This run uses the IHP SG13G2 PDK with a modified .lib file. The gates' delay, capacitance and power values were changed, so the results differ from those of the original IHP SG13G2. The other PDK files (.lef, .gds, wire RC) are unchanged.

<file path="src/rtl/id_decode_issue_if.sv">
// ============================================================================
// Module : id_decode_issue_if
// Brief  : IF/ID valid/ready handshake carrying the instruction word and its PC.
// Rev    : 1.0 - initial release
// ============================================================================
`default_nettype none

interface id_decode_issue_if #(
  parameter int WordSize = 32
) ();
  logic                instr_valid;
  logic [31:0]         instr;
  logic [WordSize-1:0] pc_in;
  logic                instr_ready;

  modport master (output instr_valid, output instr, output pc_in, input instr_ready);
  modport slave  (input instr_valid, input instr, input pc_in, output instr_ready);
endinterface

`default_nettype wire

</file>
<file path="src/rtl/id_decode_issue.sv">
// ============================================================================
// Module : id_decode_issue
// Brief  : RV32I decode/issue stage feeding ID/EX, with load-use interlock and
//          EX flush. Build option ID_BTFN_PREDICT_EN enables backward-taken
//          static prediction for conditional branches.
// Rev    : 1.0 - initial release
// ============================================================================
`default_nettype none

module id_decode_issue #(
  parameter int WordSize = 32
) (
  input  logic                clk,
  input  logic                rstn,
  id_decode_issue_if.slave    ifid,
  input  logic                flush,
  input  logic [WordSize-1:0] rs1d,
  output logic [4:0]          rs1n,
  output logic [4:0]          rs2n,
  output logic [1:0]          a_sel,
  output logic [1:0]          b_sel,
  output logic [WordSize-1:0] imm,
  output logic [WordSize-1:0] branch_addr,
  output logic                branch_taken,
  output logic [4:0]          rdn,
  output logic [WordSize-1:0] pc,
  output logic                mem_read,
  output logic                illegal,
  output logic [15:0]         stall_count
);

  localparam logic [6:0] c_op_op     = 7'b0110011;
  localparam logic [6:0] c_op_imm    = 7'b0010011;
  localparam logic [6:0] c_op_load   = 7'b0000011;
  localparam logic [6:0] c_op_store  = 7'b0100011;
  localparam logic [6:0] c_op_lui    = 7'b0110111;
  localparam logic [6:0] c_op_auipc  = 7'b0010111;
  localparam logic [6:0] c_op_jal    = 7'b1101111;
  localparam logic [6:0] c_op_jalr   = 7'b1100111;
  localparam logic [6:0] c_op_branch = 7'b1100011;

  typedef enum logic [0:0] {ST_RUN = 1'b0, ST_STALL = 1'b1} state_t;

  state_t              r_state, w_state_nxt;
  logic                r_ld_v, w_ld_v_nxt;
  logic [4:0]          r_ld_rd, w_ld_rd_nxt;
  logic [15:0]         r_stall_count;
  logic                w_stall_inc;
  logic                w_ready;
  logic                w_issue;
  logic                w_drive;
  logic                w_hazard;

  logic [31:0]         w_instr;
  logic [6:0]          w_opcode;
  logic [4:0]          w_rd;
  logic [WordSize-1:0] w_imm_i, w_imm_s, w_imm_b, w_imm_j, w_imm_u;
  logic [WordSize-1:0] w_jalr_sum;
  logic                w_br_predict;

  logic [1:0]          w_dec_a, w_dec_b;
  logic [WordSize-1:0] w_dec_imm, w_dec_ba;
  logic                w_dec_taken, w_dec_mr, w_dec_ill;
  logic [4:0]          w_dec_rd;
  logic                w_use1, w_use2;

  assign w_instr  = ifid.instr;
  assign w_opcode = w_instr[6:0];
  assign w_rd     = w_instr[11:7];
  assign rs1n     = w_instr[19:15];
  assign rs2n     = w_instr[24:20];
  assign pc       = ifid.pc_in;

  assign w_imm_i = {{(WordSize-12){w_instr[31]}}, w_instr[31:20]};
  assign w_imm_s = {{(WordSize-12){w_instr[31]}}, w_instr[31:25], w_instr[11:7]};
  assign w_imm_b = {{(WordSize-13){w_instr[31]}}, w_instr[31], w_instr[7],
                    w_instr[30:25], w_instr[11:8], 1'b0};
  assign w_imm_j = {{(WordSize-21){w_instr[31]}}, w_instr[31], w_instr[19:12],
                    w_instr[20], w_instr[30:21], 1'b0};
  assign w_imm_u = {{(WordSize-20){1'b0}}, w_instr[31:12]};
  assign w_jalr_sum = rs1d + w_imm_i;

`ifdef ID_BTFN_PREDICT_EN
  // Sign of the B-immediate: backward branches predicted taken.
  assign w_br_predict = w_instr[31];
`else
  assign w_br_predict = 1'b0;
`endif

  always_comb begin
    w_dec_a     = 2'd0;
    w_dec_b     = 2'd0;
    w_dec_imm   = '0;
    w_dec_ba    = '0;
    w_dec_taken = 1'b0;
    w_dec_rd    = 5'd0;
    w_dec_mr    = 1'b0;
    w_dec_ill   = 1'b0;
    w_use1      = 1'b0;
    w_use2      = 1'b0;
    case (w_opcode)
      c_op_op: begin
        w_dec_rd = w_rd; w_use1 = 1'b1; w_use2 = 1'b1;
      end
      c_op_imm, c_op_load: begin
        w_dec_b = 2'd1; w_dec_imm = w_imm_i; w_dec_rd = w_rd; w_use1 = 1'b1;
        w_dec_mr = (w_opcode == c_op_load);
      end
      c_op_store: begin
        w_dec_b = 2'd1; w_dec_imm = w_imm_s; w_use1 = 1'b1; w_use2 = 1'b1;
      end
      c_op_lui: begin
        w_dec_a = 2'd3; w_dec_b = 2'd3; w_dec_imm = w_imm_u; w_dec_rd = w_rd;
      end
      c_op_auipc: begin
        w_dec_a = 2'd1; w_dec_b = 2'd3; w_dec_imm = w_imm_u; w_dec_rd = w_rd;
      end
      c_op_jal: begin
        w_dec_a = 2'd1; w_dec_b = 2'd2; w_dec_imm = w_imm_j; w_dec_rd = w_rd;
        w_dec_ba = ifid.pc_in + w_imm_j; w_dec_taken = 1'b1;
      end
      c_op_jalr: begin
        w_dec_a = 2'd1; w_dec_b = 2'd2; w_dec_imm = w_imm_i; w_dec_rd = w_rd;
        w_dec_ba = w_jalr_sum & {{(WordSize-1){1'b1}}, 1'b0};
        w_dec_taken = 1'b1; w_use1 = 1'b1;
      end
      c_op_branch: begin
        w_dec_imm = w_imm_b; w_dec_ba = ifid.pc_in + w_imm_b;
        w_dec_taken = w_br_predict; w_use1 = 1'b1; w_use2 = 1'b1;
      end
      default: begin
        // Unknown opcode is consumed as a bubble that flags illegal.
        w_dec_a = 2'd3; w_dec_b = 2'd1; w_dec_ill = 1'b1;
      end
    endcase
  end

  assign w_hazard = ifid.instr_valid & r_ld_v & (r_ld_rd != 5'd0) &
                    ((w_use1 & (rs1n == r_ld_rd)) | (w_use2 & (rs2n == r_ld_rd)));

  always_comb begin
    w_state_nxt = r_state;
    w_ld_v_nxt  = r_ld_v;
    w_ld_rd_nxt = r_ld_rd;
    w_stall_inc = 1'b0;
    w_ready     = 1'b0;
    w_issue     = 1'b0;
    if (flush || !ifid.instr_valid) begin
      w_ready     = 1'b1;
      w_ld_v_nxt  = 1'b0;
      w_state_nxt = ST_RUN;
    end else if (r_state == ST_RUN && w_hazard) begin
      w_ld_v_nxt  = 1'b0;
      w_stall_inc = 1'b1;
      w_state_nxt = ST_STALL;
    end else begin
      w_ready     = 1'b1;
      w_issue     = 1'b1;
      w_ld_v_nxt  = w_dec_mr & (w_rd != 5'd0);
      w_ld_rd_nxt = w_rd;
      w_state_nxt = ST_RUN;
    end
  end

  always_ff @(posedge clk or negedge rstn) begin
    if (!rstn) begin
      r_state       <= ST_RUN;
      r_ld_v        <= 1'b0;
      r_ld_rd       <= 5'd0;
      r_stall_count <= 16'd0;
    end else begin
      r_state <= w_state_nxt;
      r_ld_v  <= w_ld_v_nxt;
      r_ld_rd <= w_ld_rd_nxt;
      if (w_stall_inc && r_stall_count != 16'hFFFF) begin
        r_stall_count <= r_stall_count + 16'd1;
      end
    end
  end

  // While reset is asserted every ID/EX input reads as a bubble.
  assign w_drive          = w_issue & rstn;
  assign ifid.instr_ready = w_ready & rstn;
  assign a_sel            = w_drive ? w_dec_a   : 2'd3;
  assign b_sel            = w_drive ? w_dec_b   : 2'd1;
  assign imm              = w_drive ? w_dec_imm : '0;
  assign branch_addr      = w_drive ? w_dec_ba  : '0;
  assign rdn              = w_drive ? w_dec_rd  : 5'd0;
  assign branch_taken     = w_drive & w_dec_taken;
  assign mem_read         = w_drive & w_dec_mr;
  assign illegal          = w_drive & w_dec_ill;
  assign stall_count      = r_stall_count;

endmodule

`default_nettype wire

</file>
<file path="src/flat_wrapper.sv">
// flat-port wrapper written by rule: the top's interface ports become plain ports
module id_decode_issue_flat 
#(
  parameter int WordSize = 32
)
  (clk, rstn, flush, rs1d, rs1n, rs2n, a_sel, b_sel, imm, branch_addr, branch_taken, rdn, pc, mem_read, illegal, stall_count, ifid_instr_valid, ifid_instr, ifid_pc_in, ifid_instr_ready);
  id_decode_issue_if #(.WordSize(WordSize)) ifid_i ();
  input  logic clk;
  input  logic rstn;
  input  logic flush;
  input  logic [WordSize-1:0] rs1d;
  output logic [4:0] rs1n;
  output logic [4:0] rs2n;
  output logic [1:0] a_sel;
  output logic [1:0] b_sel;
  output logic [WordSize-1:0] imm;
  output logic [WordSize-1:0] branch_addr;
  output logic branch_taken;
  output logic [4:0] rdn;
  output logic [WordSize-1:0] pc;
  output logic mem_read;
  output logic illegal;
  output logic [15:0] stall_count;
  input wire logic [$bits(ifid_i.instr_valid)-1:0] ifid_instr_valid;
  input wire logic [$bits(ifid_i.instr)-1:0] ifid_instr;
  input wire logic [$bits(ifid_i.pc_in)-1:0] ifid_pc_in;
  output wire logic [$bits(ifid_i.instr_ready)-1:0] ifid_instr_ready;
  assign ifid_i.instr_valid = ifid_instr_valid;
  assign ifid_i.instr = ifid_instr;
  assign ifid_i.pc_in = ifid_pc_in;
  assign ifid_instr_ready = ifid_i.instr_ready;
  id_decode_issue #(.WordSize(WordSize)) u_core (.clk(clk), .rstn(rstn), .ifid(ifid_i), .flush(flush), .rs1d(rs1d), .rs1n(rs1n), .rs2n(rs2n), .a_sel(a_sel), .b_sel(b_sel), .imm(imm), .branch_addr(branch_addr), .branch_taken(branch_taken), .rdn(rdn), .pc(pc), .mem_read(mem_read), .illegal(illegal), .stall_count(stall_count));
endmodule
</file>
<file path="config.mk">
export PLATFORM = ihp-sg13g2
export DESIGN_NAME = id_decode_issue_flat
export DESIGN_NICKNAME = d
export VERILOG_FILES = /design/src/rtl/id_decode_issue_if.sv /design/src/rtl/id_decode_issue.sv /design/src/flat_wrapper.sv
export SDC_FILE = /design/constraint.sdc
export NUM_CORES = 1
export LEC_CHECK = 0
export BUFFER_PORTS_ARGS = -buffer_cell sg13g2_buf_2
export CAP_MARGIN = 20
export CORE_ASPECT_RATIO = 0.75
export CORE_UTILIZATION = 45
export DETAILED_ROUTE_END_ITERATION = 10
export LIB_FILES = /design/modified/sg13g2_stdcell_typ_1p20V_25C.lib
export PLACE_DENSITY_LB_ADDON = 0.12
export SYNTH_ARGS = -nofsm -noshare
export SYNTH_HDL_FRONTEND = slang
export SYNTH_SLANG_ARGS = --single-unit
</file>
<file path="constraint.sdc">
create_clock -name clk -period 2.7 [get_ports clk]
set_input_delay 0.405 -clock clk [delete_from_list [all_inputs] [get_ports clk]]
set_output_delay 0.405 -clock clk [all_outputs]
set_load 0.01 [all_outputs]
</file>
<file path="ihp-sg13g2_excerpts/config.mk">
# Some lines of ihp-sg13g2/config.mk
# A value set with ?= is a default, which the design's own settings replace.
export DONT_USE_CELLS += \
sg13g2_lgcp_1 \
sg13g2_sighold \
sg13g2_slgcp_1 \
sg13g2_dfrbp_2
export MIN_ROUTING_LAYER    ?= Metal2
export MAX_ROUTING_LAYER    ?= Metal5
</file>
<file path="ihp-sg13g2_excerpts/tech.lef">
# Some lines of ihp-sg13g2/lef/sg13g2_tech.lef
LAYER Metal1
  TYPE ROUTING ;
  DIRECTION HORIZONTAL ;
  PITCH 0.42 ;
  WIDTH 0.16 ;
END Metal1
LAYER Metal2
  TYPE ROUTING ;
  DIRECTION VERTICAL ;
  PITCH 0.48 ;
  WIDTH 0.20 ;
END Metal2
LAYER Metal3
  TYPE ROUTING ;
  DIRECTION HORIZONTAL ;
  PITCH 0.42 ;
  WIDTH 0.20 ;
END Metal3
LAYER Metal4
  TYPE ROUTING ;
  DIRECTION VERTICAL ;
  PITCH 0.48 ;
  WIDTH 0.20 ;
END Metal4
LAYER Metal5
  TYPE ROUTING ;
  DIRECTION HORIZONTAL ;
  PITCH 0.42 ;
  WIDTH 0.20 ;
END Metal5
# Some lines of ihp-sg13g2/lef/sg13g2_stdcell.lef
SITE CoreSite
  CLASS CORE ;
  SIZE 0.48 BY 3.78 ;
END CoreSite
</file>
<file path="ihp-sg13g2_excerpts/setRC.tcl">
# Some lines of ihp-sg13g2/setRC.tcl
# Resistance in kohm and capacitance in pF, per um of wire. Final timing uses extracted values instead.
set_layer_rc -layer Metal2 -resistance 2.53519E-03 -capacitance 1.69121E-04
set_layer_rc -layer Metal3 -resistance 1.54329E-03 -capacitance 1.82832E-04
set_layer_rc -layer Metal4 -resistance 6.31424E-04 -capacitance 1.66454E-04
set_layer_rc -layer Metal5 -resistance 6.84051E-04 -capacitance 8.57431E-05
set_wire_rc -signal -resistance 2.07259E-03 -capacitance 1.73072E-04
set_wire_rc -clock -resistance 2.48603E-03 -capacitance 1.44812E-04
</file>
<file path="ihp-sg13g2_excerpts/modified/cells.lib">
/* Modified .lib (not the original IHP SG13G2 values) */
/* Excerpt of the modified library that the flow read. It holds, for a selection of cell families,
   the type with the most total area after synthesis of the first run. It also covers part of the
   worst setup path after layout of the first run. Some of that path's arcs have their delay table,
   with only the index points near the path's slews and loads. Of an arc's conditions, only those
   that set its delay on the path are kept. Further tables are examples, with their first few index
   points only. Everything else is left out. */
/* /design/modified/sg13g2_stdcell_typ_1p20V_25C.lib (modified) */
library (sg13g2_stdcell_typ_1p20V_25C) {
  delay_model : table_lookup;
  capacitive_load_unit (1,pf);
  leakage_power_unit : "1pW";
  time_unit : "1ns";
  voltage_unit : "1V";
  nom_voltage : 1.2;
  power_lut_template (POWER_7x7ds1) {
    variable_1 : input_transition_time;
    variable_2 : total_output_net_capacitance;
  }
  lu_table_template (TIMING_DELAY_7x7ds1) {
    variable_1 : input_net_transition;
    variable_2 : total_output_net_capacitance;
  }
  power_lut_template (passive_POWER_7x1ds1) {
    variable_1 : input_transition_time;
  }
  cell (sg13g2_a21oi_1) {
    area : 9.072;
    cell_leakage_power : 99.595;
    pin (Y) {
      direction : "output";
      function : "!((A1*A2)+B1)";
      max_capacitance : 0.3;
    }
    pin (A1) {
      direction : "input";
      capacitance : 0.00334545;
    }
    pin (A2) {
      direction : "input";
      capacitance : 0.00338493;
    }
    pin (B1) {
      direction : "input";
      capacitance : 0.0031949;
    }
  }
  cell (sg13g2_a221oi_1) {
    area : 14.5152;
    pin (Y) {
      direction : "output";
      function : "!((A1*A2)+(B1*B2)+C1)";
      max_capacitance : 0.3;
      timing () {
        related_pin : "A2";
        timing_sense : negative_unate;
        timing_type : combinational;
        when : "(A1 * B1 * !B2 * !C1)";
        cell_rise (TIMING_DELAY_7x7ds1) {
          index_1 ("0.0186, 0.0966");
          index_2 ("0.001, 0.0234");
          values ( \
            "0.067614, 0.181419", \
            "0.0848662, 0.199388" \
          );
        }
      }
    }
    pin (A1) {
      direction : "input";
      capacitance : 0.00329287;
    }
    pin (A2) {
      direction : "input";
      capacitance : 0.00333274;
    }
    pin (B1) {
      direction : "input";
      capacitance : 0.00324623;
    }
    pin (B2) {
      direction : "input";
      capacitance : 0.00335285;
    }
    pin (C1) {
      direction : "input";
      capacitance : 0.00317005;
    }
  }
  cell (sg13g2_and2_1) {
    area : 9.072;
    cell_leakage_power : 165.132;
    pin (X) {
      direction : "output";
      function : "(A*B)";
      max_capacitance : 0.3;
    }
    pin (A) {
      direction : "input";
      capacitance : 0.00277139;
    }
    pin (B) {
      direction : "input";
      capacitance : 0.00276437;
    }
  }
  cell (sg13g2_and3_1) {
    area : 12.7008;
    pin (X) {
      direction : "output";
      function : "(A*B*C)";
      max_capacitance : 0.3;
      timing () {
        related_pin : "B";
        timing_sense : positive_unate;
        timing_type : combinational;
        cell_fall (TIMING_DELAY_7x7ds1) {
          index_1 ("0.0186, 0.0966");
          index_2 ("0.001, 0.0234");
          values ( \
            "0.0551525, 0.103572", \
            "0.0860983, 0.135398" \
          );
        }
      }
    }
    pin (A) {
      direction : "input";
      capacitance : 0.00276393;
    }
    pin (B) {
      direction : "input";
      capacitance : 0.00274071;
    }
    pin (C) {
      direction : "input";
      capacitance : 0.0027495;
    }
  }
  cell (sg13g2_buf_1) {
    area : 7.2576;
    cell_leakage_power : 141.206;
    pin (X) {
      direction : "output";
      function : "A";
      max_capacitance : 0.3;
      internal_power () {
        related_pin : "A";
        rise_power (POWER_7x7ds1) {
          index_1 ("0.0186, 0.0966");
          index_2 ("0.001, 0.0234, 0.039");
          values ( \
            "0.00320008, 0.00342968, 0.00342378", \
            "0.00304811, 0.0032363, 0.00327931" \
          );
        }
      }
    }
    pin (A) {
      direction : "input";
      capacitance : 0.00215022;
    }
  }
  cell (sg13g2_buf_2) {
    area : 9.072;
    pin (X) {
      direction : "output";
      function : "A";
      max_capacitance : 0.6;
      timing () {
        related_pin : "A";
        timing_sense : positive_unate;
        timing_type : combinational;
        cell_fall (TIMING_DELAY_7x7ds1) {
          index_1 ("0.0186, 0.0966");
          index_2 ("0.001, 0.0468, 0.078");
          values ( \
            "0.0531115, 0.106634, 0.137204", \
            "0.084676, 0.13933, 0.169974" \
          );
        }
      }
    }
    pin (A) {
      direction : "input";
      capacitance : 0.0024883;
    }
  }
  cell (sg13g2_dfrbpq_1) {
    area : 48.9888;
    cell_leakage_power : 694.302;
    pin (Q) {
      direction : "output";
      function : "IQ";
      max_capacitance : 0.3;
      timing () {
        related_pin : "CLK";
        timing_sense : non_unate;
        timing_type : rising_edge;
        cell_rise (TIMING_DELAY_7x7ds1) {
          index_1 ("0.0186, 0.0966, 0.174");
          index_2 ("0.001, 0.0234");
          values ( \
            "0.131302, 0.186107", \
            "0.162862, 0.21815", \
            "0.184424, 0.23961" \
          );
        }
      }
    }
    pin (CLK) {
      direction : "input";
      capacitance : 0.00218805;
      internal_power () {
        rise_power (passive_POWER_7x1ds1) {
          index_1 ("0.0186, 0.0966, 0.174");
          values ( \
            "0.00651761, 0.00628969, 0.00630527" \
          );
        }
      }
    }
    pin (D) {
      direction : "input";
      capacitance : 0.0011215;
    }
    pin (RESET_B) {
      direction : "input";
      capacitance : 0.00401846;
    }
    ff (IQ,IQN) {
      clear : "RESET_B'";
      clocked_on : "CLK";
      next_state : "D";
    }
  }
  cell (sg13g2_inv_1) {
    area : 5.4432;
    cell_leakage_power : 44.1022;
    pin (Y) {
      direction : "output";
      function : "!(A)";
      max_capacitance : 0.3;
      timing () {
        related_pin : "A";
        timing_sense : negative_unate;
        timing_type : combinational;
        cell_rise (TIMING_DELAY_7x7ds1) {
          index_1 ("0.0186, 0.0966, 0.174");
          index_2 ("0.001, 0.0234, 0.039");
          values ( \
            "0.0121332, 0.0500892, 0.0756008", \
            "0.0235017, 0.0751536, 0.101682", \
            "0.029181, 0.0950077, 0.12463" \
          );
        }
      }
    }
    pin (A) {
      direction : "input";
      capacitance : 0.00321154;
    }
  }
  cell (sg13g2_mux2_1) {
    area : 18.144;
    cell_leakage_power : 179.827;
    pin (X) {
      direction : "output";
      function : "(!S*A0)+(S*A1)";
      max_capacitance : 0.3;
    }
    pin (A0) {
      direction : "input";
      capacitance : 0.00297519;
    }
    pin (A1) {
      direction : "input";
      capacitance : 0.00308653;
    }
    pin (S) {
      direction : "input";
      capacitance : 0.00540383;
    }
  }
  cell (sg13g2_mux2_2) {
    area : 19.9584;
    pin (X) {
      direction : "output";
      function : "(!S*A0)+(S*A1)";
      max_capacitance : 0.6;
      timing () {
        related_pin : "S";
        timing_sense : negative_unate;
        timing_type : combinational;
        when : "(A0 * !A1)";
        cell_fall (TIMING_DELAY_7x7ds1) {
          index_1 ("0.174, 0.3294");
          index_2 ("0.001, 0.0468");
          values ( \
            "0.191015, 0.261016", \
            "0.218287, 0.288248" \
          );
        }
      }
    }
    pin (A0) {
      direction : "input";
      capacitance : 0.00296613;
    }
    pin (A1) {
      direction : "input";
      capacitance : 0.00307654;
    }
    pin (S) {
      direction : "input";
      capacitance : 0.00539513;
    }
  }
  cell (sg13g2_nand2_1) {
    area : 7.2576;
    cell_leakage_power : 112.931;
    pin (Y) {
      direction : "output";
      function : "!(A*B)";
      max_capacitance : 0.3;
    }
    pin (A) {
      direction : "input";
      capacitance : 0.00328996;
    }
    pin (B) {
      direction : "input";
      capacitance : 0.00339506;
    }
  }
  cell (sg13g2_nand3b_1) {
    area : 12.7008;
    pin (Y) {
      direction : "output";
      function : "!(!A_N*B*C)";
      max_capacitance : 0.3;
      timing () {
        related_pin : "A_N";
        timing_sense : positive_unate;
        timing_type : combinational;
        cell_fall (TIMING_DELAY_7x7ds1) {
          index_1 ("0.0186, 0.0966");
          index_2 ("0.001, 0.0234");
          values ( \
            "0.0502577, 0.141278", \
            "0.0710879, 0.16212" \
          );
        }
      }
    }
    pin (A_N) {
      direction : "input";
      capacitance : 0.00253372;
    }
    pin (B) {
      direction : "input";
      capacitance : 0.00338932;
    }
    pin (C) {
      direction : "input";
      capacitance : 0.00340842;
    }
  }
  cell (sg13g2_nor2_1) {
    area : 7.2576;
    cell_leakage_power : 72.1434;
    pin (Y) {
      direction : "output";
      function : "!(A+B)";
      max_capacitance : 0.3;
    }
    pin (A) {
      direction : "input";
      capacitance : 0.00255417;
    }
    pin (B) {
      direction : "input";
      capacitance : 0.00245201;
    }
  }
  cell (sg13g2_nor2b_2) {
    area : 12.7008;
    pin (Y) {
      direction : "output";
      function : "!(A+!B_N)";
      max_capacitance : 0.6;
      timing () {
        related_pin : "B_N";
        timing_sense : positive_unate;
        timing_type : combinational;
        cell_rise (TIMING_DELAY_7x7ds1) {
          index_1 ("0.0186, 0.0966");
          index_2 ("0.001, 0.0468, 0.078");
          values ( \
            "0.0793429, 0.216122, 0.306818", \
            "0.11775, 0.254648, 0.345632" \
          );
        }
      }
    }
    pin (A) {
      direction : "input";
      capacitance : 0.00476419;
    }
    pin (B_N) {
      direction : "input";
      capacitance : 0.00225159;
    }
  }
  cell (sg13g2_o21ai_1) {
    area : 9.072;
    cell_leakage_power : 93.7136;
    pin (Y) {
      direction : "output";
      function : "!((A1+A2)*B1)";
      max_capacitance : 0.3;
      timing () {
        related_pin : "A2";
        timing_sense : negative_unate;
        timing_type : combinational;
        cell_rise (TIMING_DELAY_7x7ds1) {
          index_1 ("0.0186, 0.0966");
          index_2 ("0.001, 0.0234");
          values ( \
            "0.0526354, 0.194728", \
            "0.0791077, 0.226793" \
          );
        }
      }
    }
    pin (A1) {
      direction : "input";
      capacitance : 0.0032704;
    }
    pin (A2) {
      direction : "input";
      capacitance : 0.00324038;
    }
    pin (B1) {
      direction : "input";
      capacitance : 0.00311334;
    }
  }
  cell (sg13g2_or2_1) {
    area : 9.072;
    cell_leakage_power : 133.278;
    pin (X) {
      direction : "output";
      function : "(A+B)";
      max_capacitance : 0.3;
    }
    pin (A) {
      direction : "input";
      capacitance : 0.00264156;
    }
    pin (B) {
      direction : "input";
      capacitance : 0.00245792;
    }
  }
  cell (sg13g2_or4_1) {
    area : 14.5152;
    pin (X) {
      direction : "output";
      function : "(A+B+C+D)";
      max_capacitance : 0.3;
      timing () {
        related_pin : "C";
        timing_sense : positive_unate;
        timing_type : combinational;
        cell_rise (TIMING_DELAY_7x7ds1) {
          index_1 ("0.0186, 0.0966, 0.174, 0.3294");
          index_2 ("0.001, 0.0234");
          values ( \
            "0.0379279, 0.0781494", \
            "0.0616614, 0.102299", \
            "0.0773718, 0.118775", \
            "0.099987, 0.143135" \
          );
        }
      }
    }
    pin (A) {
      direction : "input";
      capacitance : 0.002769;
    }
    pin (B) {
      direction : "input";
      capacitance : 0.00267195;
    }
    pin (C) {
      direction : "input";
      capacitance : 0.0026369;
    }
    pin (D) {
      direction : "input";
      capacitance : 0.00254905;
    }
  }
  cell (sg13g2_xnor2_1) {
    area : 14.5152;
    cell_leakage_power : 142.18;
    pin (Y) {
      direction : "output";
      function : "!(A^B)";
      max_capacitance : 0.3;
      internal_power () {
        related_pin : "B";
        rise_power (POWER_7x7ds1) {
          index_1 ("0.0186, 0.0966, 0.174");
          index_2 ("0.001, 0.0234");
          values ( \
            "0.00620463, 0.00617885", \
            "0.00594163, 0.00606459", \
            "0.00594598, 0.00607547" \
          );
        }
      }
    }
    pin (A) {
      direction : "input";
      capacitance : 0.00483474;
    }
    pin (B) {
      direction : "input";
      capacitance : 0.00437595;
    }
  }
  cell (sg13g2_xor2_1) {
    area : 14.5152;
    pin (X) {
      direction : "output";
      function : "(A^B)";
      max_capacitance : 0.3;
      timing () {
        related_pin : "B";
        timing_sense : positive_unate;
        timing_type : combinational;
        when : "!A";
        cell_fall (TIMING_DELAY_7x7ds1) {
          index_1 ("0.0186, 0.0966");
          index_2 ("0.001, 0.0234");
          values ( \
            "0.0858224, 0.150389", \
            "0.118909, 0.185006" \
          );
        }
      }
    }
    pin (A) {
      direction : "input";
      capacitance : 0.00494093;
    }
    pin (B) {
      direction : "input";
      capacitance : 0.00441662;
    }
  }
}
</file>
# results with the modified .lib
**The excerpt's cells in the synthesized netlist of the first run**

Instances and area:

| cell | number | total area (um^2) |
|---|---|---|
| dfrbpq_1 | 23 | 1,126.7 |
| xnor2_1 | 72 | 1,045.1 |
| buf_1 | 136 | 987.0 |
| nand2_1 | 97 | 704.0 |
| o21ai_1 | 75 | 680.4 |
| xor2_1 | 44 | 638.7 |
| a21oi_1 | 66 | 598.8 |
| nor2_1 | 71 | 515.3 |
| mux2_1 | 24 | 435.5 |
| and2_1 | 27 | 244.9 |
| inv_1 | 43 | 234.1 |
| a221oi_1 | 13 | 188.7 |
| or2_1 | 19 | 172.4 |
| and3_1 | 13 | 165.1 |
| nand3b_1 | 8 | 101.6 |
| buf_2 | 7 | 63.5 |
| or4_1 | 2 | 29.0 |
| mux2_2 | 1 | 20.0 |
| nor2b_2 | 1 | 12.7 |
| types not in the excerpt (15) | 214 | 2,284.4 |
| all cells | 956 | 10,247.8 |

**Slew, load and delay along the final worst setup path of the first run**

With extracted wires. A load is pins plus wire; the timer also models wire resistance, so a delay can differ from the table's value at that load.

- Path type: input to output
- Arrival at the input port: 0.4050 ns

Arc by arc:

| cell | arc | edges | input wire delay (ns) | input transition (ns) | load capacitance (pF) | cell delay (ns) | arrival at the output (ns) |
|---|---|---|---|---|---|---|---|
| buf_2 | A->X | fall->fall | 0.0000 | 0.0001 | 0.0111 | 0.0573 | 0.4624 |
| nand3b_1 | A_N->Y | fall->fall | 0.0001 | 0.0250 | 0.0124 | 0.0981 | 0.5605 |
| nor3_2 | B->Y | fall->rise | 0.0003 | 0.0818 | 0.0251 | 0.1961 | 0.7569 |
| mux2_2 | S->X | rise->fall | 0.0003 | 0.1910 | 0.0307 | 0.2389 | 0.9961 |
| xor2_1 | B->X | fall->fall | 0.0006 | 0.0725 | 0.0076 | 0.1281 | 1.1248 |
| and3_1 | B->X | fall->fall | 0.0000 | 0.0742 | 0.0083 | 0.0931 | 1.2180 |
| a221oi_1 | A2->Y | fall->rise | 0.0001 | 0.0311 | 0.0162 | 0.1476 | 1.3656 |
| or4_1 | C->X | rise->rise | 0.0003 | 0.1478 | 0.0159 | 0.0992 | 1.4652 |
| nor2b_2 | B_N->Y | rise->rise | 0.0002 | 0.0452 | 0.0268 | 0.1694 | 1.6348 |
| mux2_1 | S->X | rise->fall | 0.0003 | 0.1314 | 0.0049 | 0.1719 | 1.8070 |
| xor2_1 | B->X | fall->fall | 0.0000 | 0.0354 | 0.0053 | 0.1055 | 1.9126 |
| o21ai_1 | A2->Y | fall->rise | 0.0000 | 0.0559 | 0.0062 | 0.0987 | 2.0113 |
| buf_2 | A->X | rise->rise | 0.0001 | 0.0901 | 0.0149 | 0.0974 | 2.1088 |

- Data arrival time: 2.1090 ns
- Data required time: 2.2950 ns
- Slack: 0.1860 ns

# results with the modified .lib
==> results of run 1 <==
## power by group
| part | switching (uW) | internal (uW) |
|---|---|---|
| combinational | 292 | 171 |
| clock | 71.7 | 78.6 |
| sequential | 9.62 | 277 |
| total | 373 | 526 |
## layer usage
metal	vias up	routed length, um	share of wire (%)	track usage [%]
Metal1	3541	-	-	-
Metal2	3165	13450	45	23.55
Metal3	148	15630	52	20.62
Metal4	0	759	2.5	0
Metal5	-	0	0	0
## kinds of logic (layout without fill, tap and decap cells)
family | after synthesis | after routing | share of synthesized area [%]
flip-flops | 23 | 23 | 11.00
AND/OR/NAND/NOR | 379 | 379 | 32.72
XOR/XNOR | 116 | 116 | 16.43
AO/OA/AOI/OAI | 222 | 222 | 21.90
multiplexers | 25 | 25 | 4.444
buffers and inverters | 191 | 359 | 13.51
## registers in the layout, summed over array words and instances (netlist names)
signal and count:
u_core.stall_count 16, u_core.r_ld_v 1, u_core.r_ld_rd 5, u_core.r_state 1
## layout by cell type, fill, tap and decap left out, types with 4 or more instances in the layout
master,synthesis,layout
a21o_1,21,21
a21oi_1,66,66
a221oi_1,13,13
a22oi_1,47,47
and2_1,27,27
and3_1,13,13
and4_1,5,5
buf_1,136,74
buf_2,7,237
buf_8,3,5
dfrbpq_1,23,23
inv_1,43,43
mux2_1,24,24
nand2_1,97,97
nand2b_1,17,17
nand3_1,39,39
nand3b_1,8,8
nand4_1,8,8
nor2_1,71,71
nor2b_1,12,12
nor3_1,31,31
nor4_1,21,21
o21ai_1,75,75
or2_1,19,19
or3_1,4,4
xnor2_1,72,72
xor2_1,44,44
## critical path, delay by kind of cell
kind | cells | cell delay [ns]
buffers and inverters | 2 | 0.16
AND/OR/NAND/NOR | 5 | 0.66
XOR/XNOR | 2 | 0.24
multiplexers | 2 | 0.41
AO/OA/AOI/OAI | 2 | 0.25
## stage by stage
stage	area [um2]	setup WS [ns]	total power, uW	std cells	hold slack, ns
2_1_floorplan	10250	0.3925	605.9	956	0.2341
3_3_place_gp	11780	0.2494	742.9	1118	0.2261
4_1_cts	11900	0.1885	901.1	1124	0.2314
6_report	11900	0.1860	900.3	1124	0.2291
5_1_grt	11900	0.03582	968.1	1124	0.2430
3_5_place_dp	11780	0.2052	744.8	1118	0.2256
## final cells by class
cell class | instances | area (um2) | share of cell area, %
timing repair buffer | 310 | 2680 | 22.51
multi-input combinational | 742 | 7738 | 65.01
inverter | 43 | 234.1 | 1.966
clock buffer | 6 | 125.2 | 1.052
sequential | 23 | 1127 | 9.465
## final timing paths
kind                                   startpoint                endpoint  slack [ns]
setup / recovery                    ifid_instr[3]         branch_addr[31]        0.19
hold reg to reg            u_core.stall_count[15]  u_core.stall_count[15]        0.23
setup reg to reg                u_core.r_ld_rd[1]   u_core.stall_count[9]        1.13
max in group asynchronous                    rstn   u_core.stall_count[4]        1.73
min in group asynchronous                    rstn       u_core.r_ld_rd[1]        0.59
hold / removal             u_core.stall_count[15]  u_core.stall_count[15]        0.23
==> metrics.log, run 1 <==
INFO  metric outcome = complete, no violations
INFO  metric fin_crit = around 2.5 ns
INFO  metric die_area = about 35000 um2
INFO  metric cts_max_level = 2
INFO  metric layout-area-overhead-vs-synth = 16.14%
INFO  metric cts_inserted_buffers = 5
INFO  metric insertion_delay = about 0.12 ns
INFO  metric worst_setup_path_type = in -> out
INFO  metric required = about 2.3 ns
INFO  metric postSynth.topFlopCell = dfrbpq_1
INFO  metric die_x = 209.3 um
INFO  metric setup.worst_path.end_class = primary output
INFO  metric post_route_drc_violation_count = 0
INFO  metric syn_area = about 10000 um2
INFO  metric cp.arrival = about 2.1 ns
INFO  metric die_h = 165.7 um
INFO  metric report.final.setup_viol = 0
INFO  metric final_hold_viol_count = 0
INFO  metric synth_top_cells_by_count = buf_1 (136), nand2_1 (97), o21ai_1 (75)
INFO  metric yosys_warnings = 1
INFO  metric worstSetupStartpointType = input port
INFO  metric gp_routability_congestion = 0.6149
INFO  metric post_drt_wl_per_cell = 26.54 um
INFO  metric postSynthAreaPerCell = 10.72 um2
INFO  metric ys_types = 34
INFO  metric numPortBuffers = about 230
INFO  metric finish.utilization = around 53%
INFO  metric floorplan.initialDensity = 45.90%
INFO  metric cpMaxStageDelayCell = mux2_2
INFO  metric cp_slowest_stage_delay = 0.24 ns
INFO  metric tapCellCount = 0
INFO  metric post-route-period-util = 93.11%
INFO  metric row_count = 34
INFO  metric route.detailed.vias_per_inst = 6.098
INFO  metric hpwlAfterDp = about 26000 um
INFO  metric grt_first_pass_wirelength = 45990 um
INFO  metric irDropWorstVdd = about 2400 uV
INFO  metric clock_tree_from_tritoncts = done
INFO  metric drv_fanout = 0
INFO  metric synth_cells = around 960
INFO  metric synth_top_area_share = a little over a tenth
INFO  metric wirelength = about 30000 um
INFO  metric cellLeakagePower = about 0.64 uW
INFO  metric tightest_slew = 0.5126 ns
INFO  metric global_router_s_overall_resource_usage = 11.00%
INFO  metric min_delay_path_depth = 1
INFO  metric synth_seq_area_share = 11.00%
INFO  metric antenna_found_initial = 0
INFO  metric quantity_of_gates_resized_following_cts = 0
INFO  metric post-synth-top-count-cell = buf_1
INFO  metric drt-pass1-iter-count = 5
INFO  metric worst-r2r-cell-count = 9
INFO  metric drv_cap = 0
INFO  metric clk_pin_slew_worst_paths = 0.02 ns
INFO  metric cts-root-buf = buf_8
INFO  metric yosys_register_bits = 23
INFO  metric nFillCells = roughly 1400
INFO  metric crit_path_cell_trace = buf_2 -> nand3b_1 -> nor3_2 -> mux2_2 -> xor2_1 -> and3_1 -> a221oi_1 -> or4_1 -> nor2b_2 -> mux2_1 -> xor2_1 -> o21ai_1 -> buf_2
INFO  metric postCtsHoldBufs = 0
INFO  metric ys_top_cells_by_area = dfrbpq_1 (11%), xnor2_1 (10%), buf_1 (9.6%), nand2_1 (6.9%), o21ai_1 (6.6%)
INFO  metric totalNegativeSetupSlack = 0 ns
INFO  metric vias = 6854
INFO  metric cts_post_setup_buffers_inserted = 0
INFO  metric fin_worst_skew = between 0.001 and 0.0015 ns
INFO  metric maxClockFrequency = about 400 MHz
INFO  metric unrepaired_setup_endpoints_after_global_routing = false
INFO  metric antenna_left = 0
INFO  metric grt_pass1_vias = 7013
INFO  metric power-per-cell-area = around 76 nW/um2
INFO  metric final_layout_size_suffix_gt1_share = ~22%
INFO  metric core_footprint = between 20000 and 25000 um2
INFO  metric antenna_cells = 0
INFO  metric design.portCount = roughly 240
INFO  metric grt_start_max_net_pins = 9
INFO  metric timing.critical_path.fanout_max = 6
INFO  metric timing_max_transition_violations_final = 0
INFO  metric syn_nets = ~1100
INFO  metric min_path_type = reg -> reg
INFO  metric drt-initial-drc-count = roughly 330
INFO  metric timing.slew.headroom = 79.55%
INFO  metric layout.nets = roughly 1200
INFO  metric grt_remaining_overflow = 0
INFO  metric clkSinkCount = 23
INFO  metric clock_path_buffers = 2
INFO  metric post-synth-top-area-cell = dfrbpq_1
No activity file was read; power rests on OpenSTA's default activity.
==> run 2: changes to the inputs <==
CORE_UTILIZATION = 40   (was 45)
clock period = 2 ns   (was 2.7 ns; I/O delays follow)
# results with the modified .lib
==> run 2 against run 1 <==
Net effect:
- the run now ends with setup timing unresolved
- first-iteration DRC count rose by 12%
- register-to-register slack got worse by 0.50 ns
- clock skew about the same
- critical path depth increased by 3
- worst hold slack improved by 0.0019 ns
- combinational power rose by 55%
- count of clock-buffer cells in the layout did not move
- via count up 7.9%
- setup slack worse by 0.36 ns
==> metrics.log, run 2 (synthesized netlist as in run 1, its figures left out) <==
INFO  metric outcome = finished with violations (was complete, no violations)
INFO  metric failing_checks = setup timing
INFO  metric wl_metal2 = 15420 um (was 13450 um)
INFO  metric finish.utilization = 53.62% (was 53.31%)
INFO  metric clk_pin_slew_worst_paths = 0.02 ns (about the same)
INFO  metric power-per-cell-area = 97.46 nW/um2 (was 75.63 nW/um2)
INFO  metric global_router_s_overall_resource_usage = 10.86% (was 11.00%)
INFO  metric post_route_drc_violation_count = 0 (unchanged)
INFO  metric min_path_type = reg -> reg (unchanged)
INFO  metric worst-r2r-cell-count = 12 (was 9)
INFO  metric core_footprint = 25080 um2 (was 22330 um2)
INFO  metric worstSetupStartpointType = input port (unchanged)
INFO  metric fin_total_pwr = 1311 uW (was 900.3 uW)
INFO  metric cp.arrival = 1.87 ns (was 2.11 ns)
INFO  metric antenna_cells = 0 (unchanged)
INFO  metric metal4RoutedLength = 749 um (was 759 um)
INFO  metric metal3WireLength = 16720 um (was 15630 um)
INFO  metric final_layout_size_suffix_gt1_share = 23.99% (was 22.06%)
INFO  metric unrepaired_setup_endpoints_after_global_routing = true (was false)
INFO  metric layout.cells.most_common = buf_2 (unchanged)
INFO  metric row_count = 36 (was 34)
INFO  metric report.final.setup_viol = 18 (was 0)
INFO  metric timing.slew.headroom = 83.86% (was 79.55%)
INFO  metric clkSinkCount = 23 (unchanged)
INFO  metric layout.nets = 1385 (was 1225)
INFO  metric cts_max_level = 2 (unchanged)
INFO  metric finalWorstSetupSlack = -0.1744 ns (was 0.1860 ns)
INFO  metric worst_r2r_end = u_core.stall_count[4] (was u_core.stall_count[9])
INFO  metric numPortBuffers = 234 (unchanged)
INFO  metric largest_register_ffs = 16 (unchanged)
INFO  metric drv_fanout = 0 (unchanged)
INFO  metric gp_routability_congestion = 0.6045 (was 0.6149)
INFO  metric worst_setup_path_type = in -> out (unchanged)
INFO  metric grt_pass1_vias = 7626 (was 7013)
INFO  metric non_filler_cells_in_the_finished_layout = 1284 (was 1124)
INFO  metric wirelength = 32890 um (was 29830 um)
INFO  metric crit_path_start = ifid_instr[3] (unchanged)
INFO  metric final_hold_viol_count = 0 (unchanged)
INFO  metric layout-area-overhead-vs-synth = 31.23% (was 16.14%)
INFO  metric cp_slowest_stage_delay = 0.14 ns (was 0.24 ns)
INFO  metric cellLeakagePower = 0.7352 uW (was 0.6450 uW)
INFO  metric antenna_left = 0 (unchanged)
INFO  metric drv_cap = 0 (unchanged)
INFO  metric post_drt_wl_per_cell = 25.61 um (was 26.54 um)
INFO  metric cts_inserted_buffers = 5 (unchanged)
INFO  metric design.portCount = 235 (unchanged)
INFO  metric setup.worst_path.end = branch_addr[15] (was branch_addr[31])
INFO  metric antenna_found_initial = 0 (unchanged)
INFO  metric reg2reg_from = u_core.r_ld_rd[1] (unchanged)
INFO  metric fin_crit = roughly 2.2 ns
INFO  metric crit_path_cell_trace = buf_8 -> nand3b_1 -> buf_2 -> nor4_2 -> buf_2 -> a21o_1 -> xor2_1 -> and3_1 -> buf_1 -> a22oi_1 -> nor2_2 -> mux2_1 -> mux2_1 -> xor2_1 -> o21ai_1 -> buf_2 (was buf_2 -> nand3b_1 -> nor3_2 -> mux2_2 -> xor2_1 -> and3_1 -> a221oi_1 -> or4_1 -> nor2b_2 -> mux2_1 -> xor2_1 -> o21ai_1 -> buf_2)
INFO  metric grt_start_max_net_pins = 9 (unchanged)
INFO  metric clock_tree_from_tritoncts = done (unchanged)
INFO  metric vias = 7396 (was 6854)
INFO  metric tightest_slew = 0.4046 ns (was 0.5126 ns)
INFO  metric hpwlAfterDp = 27850 um (was 25520 um)
INFO  metric setup.worst_path.end_class = primary output (unchanged)
INFO  metric insertion_delay = 0.12 ns (about the same)
INFO  metric irDropWorstVdd = 3134 uV (was 2437 uV)
INFO  metric drt-pass1-iter-count = 5 (unchanged)
INFO  metric drt-initial-drc-count = 365 (was 327)
INFO  metric timing_max_transition_violations_final = 0 (unchanged)
INFO  metric clock_path_buffers = 2 (unchanged)
INFO  metric die_h = 173.6 um (was 165.7 um)
INFO  metric required = 1.70 ns (was 2.30 ns)
INFO  metric maxClockFrequency = approximately 460 MHz
INFO  metric timing.critical_path.fanout_max = 4 (was 6)
INFO  metric postCtsHoldBufs = 0 (unchanged)
INFO  metric post-place-ws = -0.1747 ns (was 0.2052 ns)
INFO  metric cpMaxStageDelayCell = xor2_1 (was mux2_2)
INFO  metric die_area = 38170 um2 (was 34680 um2)
INFO  metric dpl.cell_count = 1235 (was 1118)
INFO  metric most_common_cell_type_on_the_critical_path = buf_2
INFO  metric fin_worst_skew = 0.001855 ns (was 0.001382 ns)
INFO  metric layout_common_cells = buf_2 (260), buf_1 (197), nand2_1 (96) (was buf_2 (237), nand2_1 (97), o21ai_1 (75))
INFO  metric tapCellCount = 0 (unchanged)
INFO  metric rrSetupSlack = 0.63 ns (was 1.13 ns)
INFO  metric die_x = 219.8 um (was 209.3 um)
INFO  metric grt_remaining_overflow = 0 (unchanged)
INFO  metric floorplan.initialDensity = 40.86% (was 45.90%)
INFO  metric grt_first_pass_wirelength = 49690 um (was 45990 um)
INFO  metric route.detailed.vias_per_inst = 5.760 (was 6.098)
INFO  metric cts-root-buf = buf_8 (unchanged)
INFO  metric post-route-period-util = 108.7%
run 2: stage by stage:
stage	hold slack (ns)	setup TNS, ns	area, um2
4_1_cts	0.2371	-1.569	13180
6_report	0.2310	-1.681	13450
2_1_floorplan	0.2341	-0.2054	10290
5_1_grt	0.2515	-4.021	13450
3_3_place_gp	0.2259	-1.429	12730
3_5_place_dp	0.2317	-2.511	12730
run 2: how the worst min path moves through the flow:
stage | slack, ns | cells after the start | endpoint | start
global placement | 0.23 | 1 | u_core.stall_count[15] | u_core.stall_count[15]
floorplan | 0.23 | 1 | u_core.stall_count[15] | u_core.stall_count[15]
CTS | 0.24 | 1 | u_core.stall_count[15] | u_core.stall_count[15]
detailed placement | 0.23 | 1 | u_core.stall_count[15] | u_core.stall_count[15]
finish | 0.23 | 1 | u_core.stall_count[15] | u_core.stall_count[15]
global route | 0.25 | 1 | u_core.stall_count[15] | u_core.stall_count[15]
run 2: layout make-up:
type,instances,area [um2]
clock buffer,6,125.2
inverter,43,234.1
sequential,23,1127
fill,1606,11630
multi-input combinational,742,7885
timing repair buffer,470,4079
run 2: critical path, delay by kind of cell:
kind | cells | cell delay [ns]
AND/OR/NAND/NOR | 4 | 0.43
XOR/XNOR | 2 | 0.25
AO/OA/AOI/OAI | 3 | 0.25
multiplexers | 2 | 0.24
buffers and inverters | 5 | 0.41
run 2: per-layer routing:
layer | track usage [%] | share of wire [%] | up-vias
Metal1 | - | - | 3862
Metal2 | 23.21 | 47 | 3387
Metal3 | 20.32 | 51 | 147
Metal4 | 0.07992 | 2.3 | 0
Metal5 | 0 | 0 | -
run 2: repair_timing:
action                                  in CTS  in global routing
pin swaps                                   30                 41
hold endpoints to repair                     0                  0
setup buffers                               29                 23
resized for setup                           19                 30
endpoints found under the setup margin      41                 52
run 2: where the power goes:
part           switching [uW]  internal [uW]
clock network             101            106
registers                12.0            374
logic                     438            279
==> run 3: changes to the inputs <==
==> constraint.sdc (replaced) <==
create_clock -name clk -period 2 [get_ports clk]
set_input_delay 0.1 -clock clk [delete_from_list [all_inputs] [get_ports clk]]
set_output_delay 0.1 -clock clk [all_outputs]
set_load 0.01 [all_outputs]
# results with the modified .lib
==> run 3 against run 2 <==
Net effect:
- the run now ends clean
- clock skew shrank 0.00070 ns
- maximum frequency is 17% higher
- cell count shrank 12%
- sequential cell count unchanged
- critical path depth shrank 2
- sequential power about the same
- setup slack better by 0.32 ns
- clock power fell by 2%
- first-iteration DRC count is 17% lower
- critical path type unchanged
- critical endpoint is now branch_addr[31]
- highest routed layer unchanged
==> metrics.log, run 3 (synthesized netlist as in run 1, its figures left out) <==
INFO  metric outcome = complete, no violations (was finished with violations)
INFO  metric drv_cap = 0 (unchanged)
INFO  metric layout_common_cells = buf_2 (240), nand2_1 (97), buf_1 (78) (was buf_2 (260), buf_1 (197), nand2_1 (96))
INFO  metric post-route-period-util = 92.69% (was 108.7%)
INFO  metric finish.utilization = 47.78% (was 53.62%)
INFO  metric hpwlAfterDp = 26900 um (was 27850 um)
INFO  metric timing.slew.headroom = 84.72% (was 83.86%)
INFO  metric required = 1.90 ns (was 1.70 ns)
INFO  metric post_drt_wl_per_cell = 27.43 um (was 25.61 um)
INFO  metric grt_start_max_net_pins = 9 (unchanged)
INFO  metric clk_pin_slew_worst_paths = 0.02 ns (about the same)
INFO  metric final_design_area_no_fill = 11980 um2 (was 13450 um2)
INFO  metric grt_remaining_overflow = 0 (unchanged)
INFO  metric wirelength = 31050 um (was 32890 um)
INFO  metric drv_fanout = 0 (unchanged)
INFO  metric grt_first_pass_wirelength = 47140 um (was 49690 um)
INFO  metric antenna_found_initial = 0 (unchanged)
INFO  metric gp_routability_congestion = 0.6127 (was 0.6045)
INFO  metric worstSetupStartpointType = input port (unchanged)
INFO  metric irDropWorstVdd = 1520 uV (was 3134 uV)
INFO  metric insertion_delay = 0.12 ns (about the same)
INFO  metric design.portCount = 235 (unchanged)
INFO  metric placed_area = 11800 um2 (was 12730 um2)
INFO  metric clock_path_buffers = 2 (unchanged)
INFO  metric cp.arrival = 1.75 ns (was 1.87 ns)
INFO  metric tapCellCount = 0 (unchanged)
INFO  metric antenna_cells = 0 (unchanged)
INFO  metric clock_tree_from_tritoncts = done (unchanged)
INFO  metric antenna_left = 0 (unchanged)
INFO  metric tightest_slew = 0.3830 ns (was 0.4046 ns)
INFO  metric post-place-ws = 0.03912 ns (was -0.1747 ns)
INFO  metric worst_setup_path_type = in -> out (unchanged)
INFO  metric fin_crit = 1.854 ns (was 2.174 ns)
INFO  metric numPortBuffers = 234 (unchanged)
INFO  metric cts_max_level = 2 (unchanged)
INFO  metric largest_register_ffs = 16 (unchanged)
INFO  metric die_h = 173.6 um (unchanged)
INFO  metric timing.critical_path.fanout_max = 6 (was 4)
INFO  metric power-per-cell-area = 101.8 nW/um2 (was 97.46 nW/um2)
INFO  metric vias = 6830 (was 7396)
INFO  metric die_x = 219.8 um (unchanged)
INFO  metric row_count = 36 (unchanged)
INFO  metric cts_inserted_buffers = 5 (unchanged)
INFO  metric report.final.setup_viol = 0 (was 18)
INFO  metric finalWorstSetupSlack = 0.1461 ns (was -0.1744 ns)
INFO  metric layout.cells.most_common = buf_2 (unchanged)
INFO  metric setup.worst_path.end_class = primary output (unchanged)
INFO  metric timing_max_transition_violations_final = 0 (unchanged)
INFO  metric route.detailed.vias_per_inst = 6.034 (was 5.760)
INFO  metric floorplan.initialDensity = 40.86% (unchanged)
INFO  metric worst_hold_slack = 0.1747 ns (was 0.2310 ns)
INFO  metric maxClockFrequency = 539.4 MHz (was 459.9 MHz)
INFO  metric layout-area-overhead-vs-synth = 16.92% (was 31.23%)
INFO  metric die_area = 38170 um2 (unchanged)
INFO  metric cellLeakagePower = 0.7899 uW (was 0.7352 uW)
INFO  metric global_router_s_overall_resource_usage = 10.36% (was 10.86%)
INFO  metric cts-root-buf = buf_8 (unchanged)
INFO  metric drt-pass1-iter-count = 5 (unchanged)
INFO  metric clkSinkCount = 23 (unchanged)
INFO  metric layout.nets = 1233 (was 1385)
INFO  metric post_route_drc_violation_count = 0 (unchanged)
INFO  metric grt_pass1_vias = 7221 (was 7626)
INFO  metric final_hold_viol_count = 0 (unchanged)
INFO  metric totalNegativeSetupSlack = 0 ns (was -1.681 ns)
INFO  metric final_layout_size_suffix_gt1_share = 22.26% (was 23.99%)
INFO  metric min_path_type = in -> reg (was reg -> reg)
INFO  metric fin_worst_skew = 0.001157 ns (was 0.001855 ns)
INFO  metric drt-initial-drc-count = 304 (was 365)
INFO  metric core_footprint = 25080 um2 (unchanged)
==> run 3: layer usage <==
metal   track usage, %  share of wire, %  wire [um]  vias up
Metal5               0                 0          0        -
Metal4         0.01142               1.9        580        0
Metal3           19.95                53      16360      107
Metal2           21.48                45      14110     3166
Metal1               -                 -          -     3557
==> run 3: final timing paths <==
check | from | endpoint | slack (ns) | depth (start not counted)
worst min-delay path | flush | u_core.r_state | 0.17 | 4
max in group asynchronous | rstn | u_core.stall_count[10] | 1.44 | 3
worst max register to register | u_core.r_ld_rd[1] | u_core.stall_count[9] | 0.61 | 10
worst max-delay path | ifid_instr[6] | branch_addr[31] | 0.15 | 14
worst min register to register | u_core.stall_count[15] | u_core.stall_count[15] | 0.23 | 1
min in group asynchronous | rstn | u_core.stall_count[1] | 0.18 | 1
==> run 3: where the power goes <==
group | internal [uW] | switching [uW]
clock | 106 | 97.7
sequential | 374 | 12.1
combinational | 232 | 398
==> run 3: worst max-delay path, stage by stage <==
cell and delay [ns]:
buf_2 0.08, nand3b_1 0.08, nor3_2 0.13, buf_8 0.10, mux2_2 0.19, xor2_1 0.13, and3_1 0.10, a221oi_1 0.14
or4_1 0.10, nor2b_2 0.16, mux2_1 0.17, xor2_1 0.10, o21ai_1 0.08, buf_2 0.09
==> run 3: what timing repair did <==
item                                    CTS  global route
gates resized for setup                   0             0
setup buffers                             0             6
hold buffers                              0             0
endpoints found under the setup margin    0             8
==> run 3: metrics by stage <==
step           std cells  total power [uW]
2_1_floorplan        956             817.9
3_3_place_gp        1121              1010
3_5_place_dp        1121              1011
4_1_cts             1127              1221
5_1_grt             1132              1317
6_report            1132              1220
==> run 3: cell type report <==
cell class                      instances  area (um2)
Clock buffer                            6       125.2
Fill cell                            1685       13100
Inverter                               43       234.1
Multi-Input combinational cell        742        7738
Sequential cell                        23        1127
Timing Repair Buffer                  318        2760
